**config.mk**
```make
export PLATFORM = ihp-sg13g2
export DESIGN_NAME = regfile_sb_flat
export DESIGN_NICKNAME = d
export VERILOG_FILES = /design/src/rtl/regfile_sb_if.sv /design/src/rtl/regfile_sb.sv /design/src/flat_wrapper.sv
export SDC_FILE = /design/constraint.sdc
export NUM_CORES = 2
export LEC_CHECK = 0
export BUFFER_PORTS_ARGS = -buffer_cell sg13g2_buf_2
export CORE_MARGIN = 20
export CORE_UTILIZATION = 35
export CTS_BUF_LIST = sg13g2_buf_8 sg13g2_buf_16
export DETAILED_ROUTE_END_ITERATION = 8
export HOLD_SLACK_MARGIN = 0.1
export PLACE_DENSITY = 0.58
export SLEW_MARGIN = 15
export SYNTH_ARGS = -nofsm -noshare
export SYNTH_HDL_FRONTEND = slang
export SYNTH_SLANG_ARGS = --single-unit
```
**constraint.sdc**
```tcl
create_clock -name clk -period 1.5 [get_ports clk]
set_clock_uncertainty 0.1 [all_clocks]
set_input_delay 0.15 -clock clk [delete_from_list [all_inputs] [get_ports clk]]
set_output_delay 0.15 -clock clk [all_outputs]
set_load 0.005 [all_outputs]
```
**src/rtl/regfile_sb_if.sv**
```systemverilog
// Bus bundle between the register file and the decode/writeback stages.
//   master : decode/writeback side, drives write, read-address and issue fields
//   slave  : register file, returns read data, per-port busy and full scoreboard
// Signals:
//   wr_en/wr_addr/wr_data : writeback write (also clears the scoreboard bit)
//   rd_addr               : packed read addresses, port k = [k*ADDR_W +: ADDR_W]
//   rd_data               : packed read data, port k = [k*DATA_W +: DATA_W]
//   rd_busy               : per-port pending-write flag
//   iss_en/iss_addr       : issue, marks the destination pending
//   busy_vec              : whole scoreboard, one bit per register
interface regfile_sb_if #(
  parameter int DATA_W = 32,
  parameter int ADDR_W = 5,
  parameter int NUM_RD = 2
);
  logic                     wr_en;
  logic [ADDR_W-1:0]        wr_addr;
  logic [DATA_W-1:0]        wr_data;
  logic [NUM_RD*ADDR_W-1:0] rd_addr;
  logic [NUM_RD*DATA_W-1:0] rd_data;
  logic [NUM_RD-1:0]        rd_busy;
  logic                     iss_en;
  logic [ADDR_W-1:0]        iss_addr;
  logic [(1<<ADDR_W)-1:0]   busy_vec;

  modport master (
    output wr_en, wr_addr, wr_data, rd_addr, iss_en, iss_addr,
    input  rd_data, rd_busy, busy_vec
  );

  modport slave (
    input  wr_en, wr_addr, wr_data, rd_addr, iss_en, iss_addr,
    output rd_data, rd_busy, busy_vec
  );
endinterface

```
**src/rtl/regfile_sb.sv**
```systemverilog
// Parametrised integer register file with write-to-read bypass, optional
// registered read stage and a per-register busy scoreboard.
// Ports:
//   clk   : rising-edge clock for all state
//   rst_n : asynchronous active-low reset, clears array, scoreboard and
//           (when RD_REG=1) the registered read data
//   bus   : regfile_sb_if slave modport (write, read, issue, scoreboard)
module regfile_sb #(
  parameter int DATA_W   = 32,
  parameter int ADDR_W   = 5,
  parameter int NUM_RD   = 2,
  parameter int ZERO_REG = 1,
  parameter int RD_REG   = 0
) (
  input  logic        clk,
  input  logic        rst_n,
  regfile_sb_if.slave bus
);

  localparam int DEPTH = 1 << ADDR_W;

  logic [DATA_W-1:0]        mem_q [DEPTH];
  logic [DEPTH-1:0]         busy_q;
  logic [DEPTH-1:0]         busy_d;
  logic                     wr_act;
  logic [NUM_RD*DATA_W-1:0] rd_data_d;

  // A write to register 0 is dropped entirely when it is hard-wired to zero,
  // so it must not bypass either.
  assign wr_act = bus.wr_en && !((ZERO_REG != 0) && (bus.wr_addr == '0));

  always_ff @(posedge clk or negedge rst_n) begin
    if (!rst_n) begin
      for (int i = 0; i < DEPTH; i++) mem_q[i] <= '0;
    end else if (wr_act) begin
      mem_q[bus.wr_addr] <= bus.wr_data;
    end
  end

  // Issue is applied after the writeback clear so a same-cycle issue to the
  // same register (a new producer) keeps it busy.
  always_comb begin
    busy_d = busy_q;
    if (bus.wr_en)  busy_d[bus.wr_addr]  = 1'b0;
    if (bus.iss_en) busy_d[bus.iss_addr] = 1'b1;
    if (ZERO_REG != 0) busy_d[0] = 1'b0;
  end

  always_ff @(posedge clk or negedge rst_n) begin
    if (!rst_n) busy_q <= '0;
    else        busy_q <= busy_d;
  end

  assign bus.busy_vec = busy_q;

  for (genvar k = 0; k < NUM_RD; k++) begin : g_port
    logic [ADDR_W-1:0] raddr;
    logic              hit;
    logic              zero_rd;

    assign raddr   = bus.rd_addr[k*ADDR_W +: ADDR_W];
    assign hit     = wr_act && (bus.wr_addr == raddr);
    assign zero_rd = (ZERO_REG != 0) && (raddr == '0);

    assign rd_data_d[k*DATA_W +: DATA_W] = zero_rd ? '0 :
                                           hit     ? bus.wr_data : mem_q[raddr];

    // The clearing writeback is already visible this cycle, matching bypass.
    assign bus.rd_busy[k] = busy_q[raddr] & ~(bus.wr_en & (bus.wr_addr == raddr));
  end

  if (RD_REG != 0) begin : g_rd_reg
    logic [NUM_RD*DATA_W-1:0] rd_data_q;

    always_ff @(posedge clk or negedge rst_n) begin
      if (!rst_n) rd_data_q <= '0;
      else        rd_data_q <= rd_data_d;
    end

    assign bus.rd_data = rd_data_q;
  end else begin : g_rd_comb
    assign bus.rd_data = rd_data_d;
  end

endmodule

```
**src/flat_wrapper.sv**
```systemverilog
// flat-port wrapper written by rule: the top's interface ports become plain ports
module regfile_sb_flat 
#(
  parameter int DATA_W   = 32,
  parameter int ADDR_W   = 5,
  parameter int NUM_RD   = 2,
  parameter int ZERO_REG = 1,
  parameter int RD_REG   = 0
)
  (clk, rst_n, bus_wr_en, bus_wr_addr, bus_wr_data, bus_rd_addr, bus_iss_en, bus_iss_addr, bus_rd_data, bus_rd_busy, bus_busy_vec);
  regfile_sb_if #(.DATA_W(DATA_W), .ADDR_W(ADDR_W), .NUM_RD(NUM_RD)) bus_i ();
  input  logic clk;
  input  logic rst_n;
  input wire logic [$bits(bus_i.wr_en)-1:0] bus_wr_en;
  input wire logic [$bits(bus_i.wr_addr)-1:0] bus_wr_addr;
  input wire logic [$bits(bus_i.wr_data)-1:0] bus_wr_data;
  input wire logic [$bits(bus_i.rd_addr)-1:0] bus_rd_addr;
  input wire logic [$bits(bus_i.iss_en)-1:0] bus_iss_en;
  input wire logic [$bits(bus_i.iss_addr)-1:0] bus_iss_addr;
  output wire logic [$bits(bus_i.rd_data)-1:0] bus_rd_data;
  output wire logic [$bits(bus_i.rd_busy)-1:0] bus_rd_busy;
  output wire logic [$bits(bus_i.busy_vec)-1:0] bus_busy_vec;
  assign bus_i.wr_en = bus_wr_en;
  assign bus_i.wr_addr = bus_wr_addr;
  assign bus_i.wr_data = bus_wr_data;
  assign bus_i.rd_addr = bus_rd_addr;
  assign bus_i.iss_en = bus_iss_en;
  assign bus_i.iss_addr = bus_iss_addr;
  assign bus_rd_data = bus_i.rd_data;
  assign bus_rd_busy = bus_i.rd_busy;
  assign bus_busy_vec = bus_i.busy_vec;
  regfile_sb #(.DATA_W(DATA_W), .ADDR_W(ADDR_W), .NUM_RD(NUM_RD), .ZERO_REG(ZERO_REG), .RD_REG(RD_REG)) u_core (.clk(clk), .rst_n(rst_n), .bus(bus_i));
endmodule
```
==> impl_metrics.tcl <==
set metrics [dict create \
    status "complete, but fails checks" \
    violations "fanout limit, setup timing" \
    grt_max_degree 17 \
    die_y_um 593 \
    cts.path.max_buffers 4 \
    grt_pass1_vias 44238 \
    synthCells 4184 \
    syn_avg_cell_area_sq_um 25.6 \
    r2r-end "u_core.bus.busy_vec[9]$_DFF_PN0_" \
    ys_ff_latch 1023 \
    maxSlewViolCount 0 \
    synth_most_common_cell "mux2_1" \
    grt_pass1_wl_um 418000 \
    max_freq_mhz 499 \
    via_count 42553 \
    tns_ps -21160 \
    tap_cells 0 \
    cp_max_fo 7 \
    cts_max_level 5 \
    min_from "u_core.mem_q[414]$_DFFE_PN0P_" \
    die_x_um 593 \
    wirelength_um 305000 \
    nFillCells 16986 \
    finalCritPeriodShare 1.34 \
    drv_fanout 1 \
    drtIter0Drc 3027 \
    power.static_leakage_uw 12.1 \
    clk_pin_slew_ps 20 \
    cp-start-kind "input pin" \
    holdWs_ps 202 \
    cp.arrival_ps 1750 \
    period_needed_ps 2000 \
    syn2layout_area_growth_pct 21.0 \
    tightest_slew_ps 544 \
    numCtsBuffers 177 \
    reg2reg_from "u_core.bus.busy_vec[9]$_DFF_PN0_" \
    antenna_left 0 \
    cap_violations 0 \
    hold_viol 0 \
    first_pass_iters 5 \
    overflow 0 \
    critPathKind "in2out" \
    ys_top_cells_by_count "mux2_1 (1183), dfrbpq_1 (1023), mux4_1 (423), buf_8 (212), o21ai_1 (178)" \
    reg2regPathDepth 4 \
    pwr_density_cell_nw_per_um2 665 \
    seq_area_frac_synth 0.468 \
    power_frac_comb 0.153 \
    drive_above_1_share 0.270 \
    setup_viol 77 \
    irDropWorstVdd_v 0.0164 \
    antennaDiodeCount 0 \
    tritoncts "built" \
    timing.final.ws_setup_ps -503 \
    netlist_area_sq_um 107000 \
    seqPwrFrac 0.543 \
    cts.sinks 1023 \
    netlist_top_cells_area "dfrbpq_1 (47%), mux2_1 (20%), mux4_1 (15%)" \
    finalNetCount 5589 \
    netSwitchingFraction 0.196 \
    min_to "u_core.mem_q[414]$_DFFE_PN0P_" \
    dp_hpwl_um 232000 \
    min_path_cells 2 \
    synth_warnings 1 \
    row_count 145 \
    cts_root_buffer "buf_16" \
    avgViaCountPerCell 7.69 \
    synth_cell_types 38 \
    routabilityCongestion 0.520 \
    grt_antenna_before_repair 5 \
    start_util 0.354 \
    synth_top_cell_area_share 0.468 \
    synth_ff_type "dfrbpq_1" \
    routedWlPerCell_um 55.1 \
    rsz0062_at_grt "true" \
    internal-power_uw 69300 \
    grt_use_total 0.108 \
    die_area_sq_um 352000 \
    synth_nets 4240 \
    cp-end-kind "output port" \
    hold_class "reg2reg" \
    required_ps 1250 \
    ios 154 \
    clk_latency_ps 420 \
    rrSetupSlack_ps 480 \
    drc 0 \
    p_clk_frac 0.304 \
    slew_headroom 0.783 \
    synth_top_area_cell "dfrbpq_1" \
    coreArea_sq_um 303000 \
    p_sw_uw 16900 \
    portBuffers 152 \
]
-- cell type report --
class                           count  area, sq um  share of cell area
Timing Repair Buffer             1697        23000               0.178
Multi-Input combinational cell   2617        47900               0.370
Inverter                           16         96.2            0.000742
Clock inverter                      1         5.44           0.0000420
Sequential cell                  1023        50600               0.390
Clock buffer                      177         8030              0.0619
Tie cell                            1         7.26           0.0000560
-- logic make-up (layout without fill, tap and decap cells) --
group / count (synthesis) / after routing / share of synthesized area
flip-flops: 1023 / 1023 / 0.468
AND/OR/NAND/NOR: 600 / 600 / 0.0505
AO/OA/AOI/OAI: 401 / 401 / 0.0411
multiplexers: 1606 / 1606 / 0.351
other: 1 / 1 / 0.0000677
XOR/XNOR: 10 / 10 / 0.00135
buffers and inverters: 543 / 1891 / 0.0884
-- layer usage --
| layer | track usage | wire length (um) |
|---|---|---|
| Metal4 | 0.00547 | 12200 |
| Metal3 | 0.181 | 140000 |
| Metal2 | 0.252 | 152000 |
| Metal5 | 0.0000286 | 315 |
-- state kept, by name, indices dropped and copies added (netlist names) --
| register | cells |
|---|---|
| u_core.bus.busy_vec | 31 |
| u_core.mem_q | 992 |
-- power by group through the flow --
stage               sequential, uW  clock, uW  combinational [uW]
detailed placement           46800          0               12300
finish                       46900      26200               13200
global placement             46700          0               12200
CTS                          46700      26000               12900
floorplan                    45800          0                8410
global route                 47200      27000               14000
-- stage by stage --
| stage | setup WS (ps) | std cells | power (uW) | util | instance area [sq um] |
|---|---|---|---|---|---|
| detailed placement | -855 | 5183 | 59000 | 0.390 | 118000 |
| global placement | -840 | 5178 | 58900 | 0.390 | 118000 |
| finish | -503 | 5532 | 86200 | 0.428 | 130000 |
| CTS | -606 | 5502 | 85600 | 0.426 | 129000 |
| global route | -681 | 5532 | 88300 | 0.428 | 130000 |
| floorplan | 202 | 4184 | 54200 | - | 107000 |
-- worst max path at each step --
stage                                  startpoint               to  slack, ps  cells past startpoint
floorplan                          bus_rd_addr[5]  bus_rd_data[34]        200                      8
detailed placement                 bus_rd_addr[0]  bus_rd_data[15]       -850                     12
finish                             bus_rd_addr[1]   bus_rd_data[7]       -500                     10
CTS                 u_core.mem_q[595]$_DFFE_PN0P_  bus_rd_data[19]       -610                      6
global placement                   bus_rd_addr[1]  bus_rd_data[28]       -840                     11
global route        u_core.mem_q[627]$_DFFE_PN0P_  bus_rd_data[19]       -680                      6
-- repair_timing --
action / CTS / global route
hold buffers: 52 / 0
gates cloned: 0 / 0
endpoints found under the setup margin: 66 / 68
pin swaps: 159 / 94
setup buffers: 104 / 34
endpoints found under the hold margin: 673 / 0
gates resized for setup: 359 / 105
-- worst max-delay path: stages --
cell and delay (ps):
buf_4 100, buf_8 100, buf_16 80, buf_1 70, buf_1 150, mux4_1 170
mux2_1 160, a221oi_1 460, o21ai_1 180, buf_2 120
-- layout by cell type, fill, tap and decap left out, drive strengths merged, types with 32 or more instances in the layout --
master / count
buf: 1822
nor2: 160
dfrbpq: 1023
nor3: 64
dlygate4sd3: 52
a221oi: 94
mux2: 1183
nand3: 46
mux4: 423
a22oi: 75
o21ai: 178
nand2b: 83
a21o: 32
nand2: 129
nor4: 34
Power figures use the tool's default switching activity.
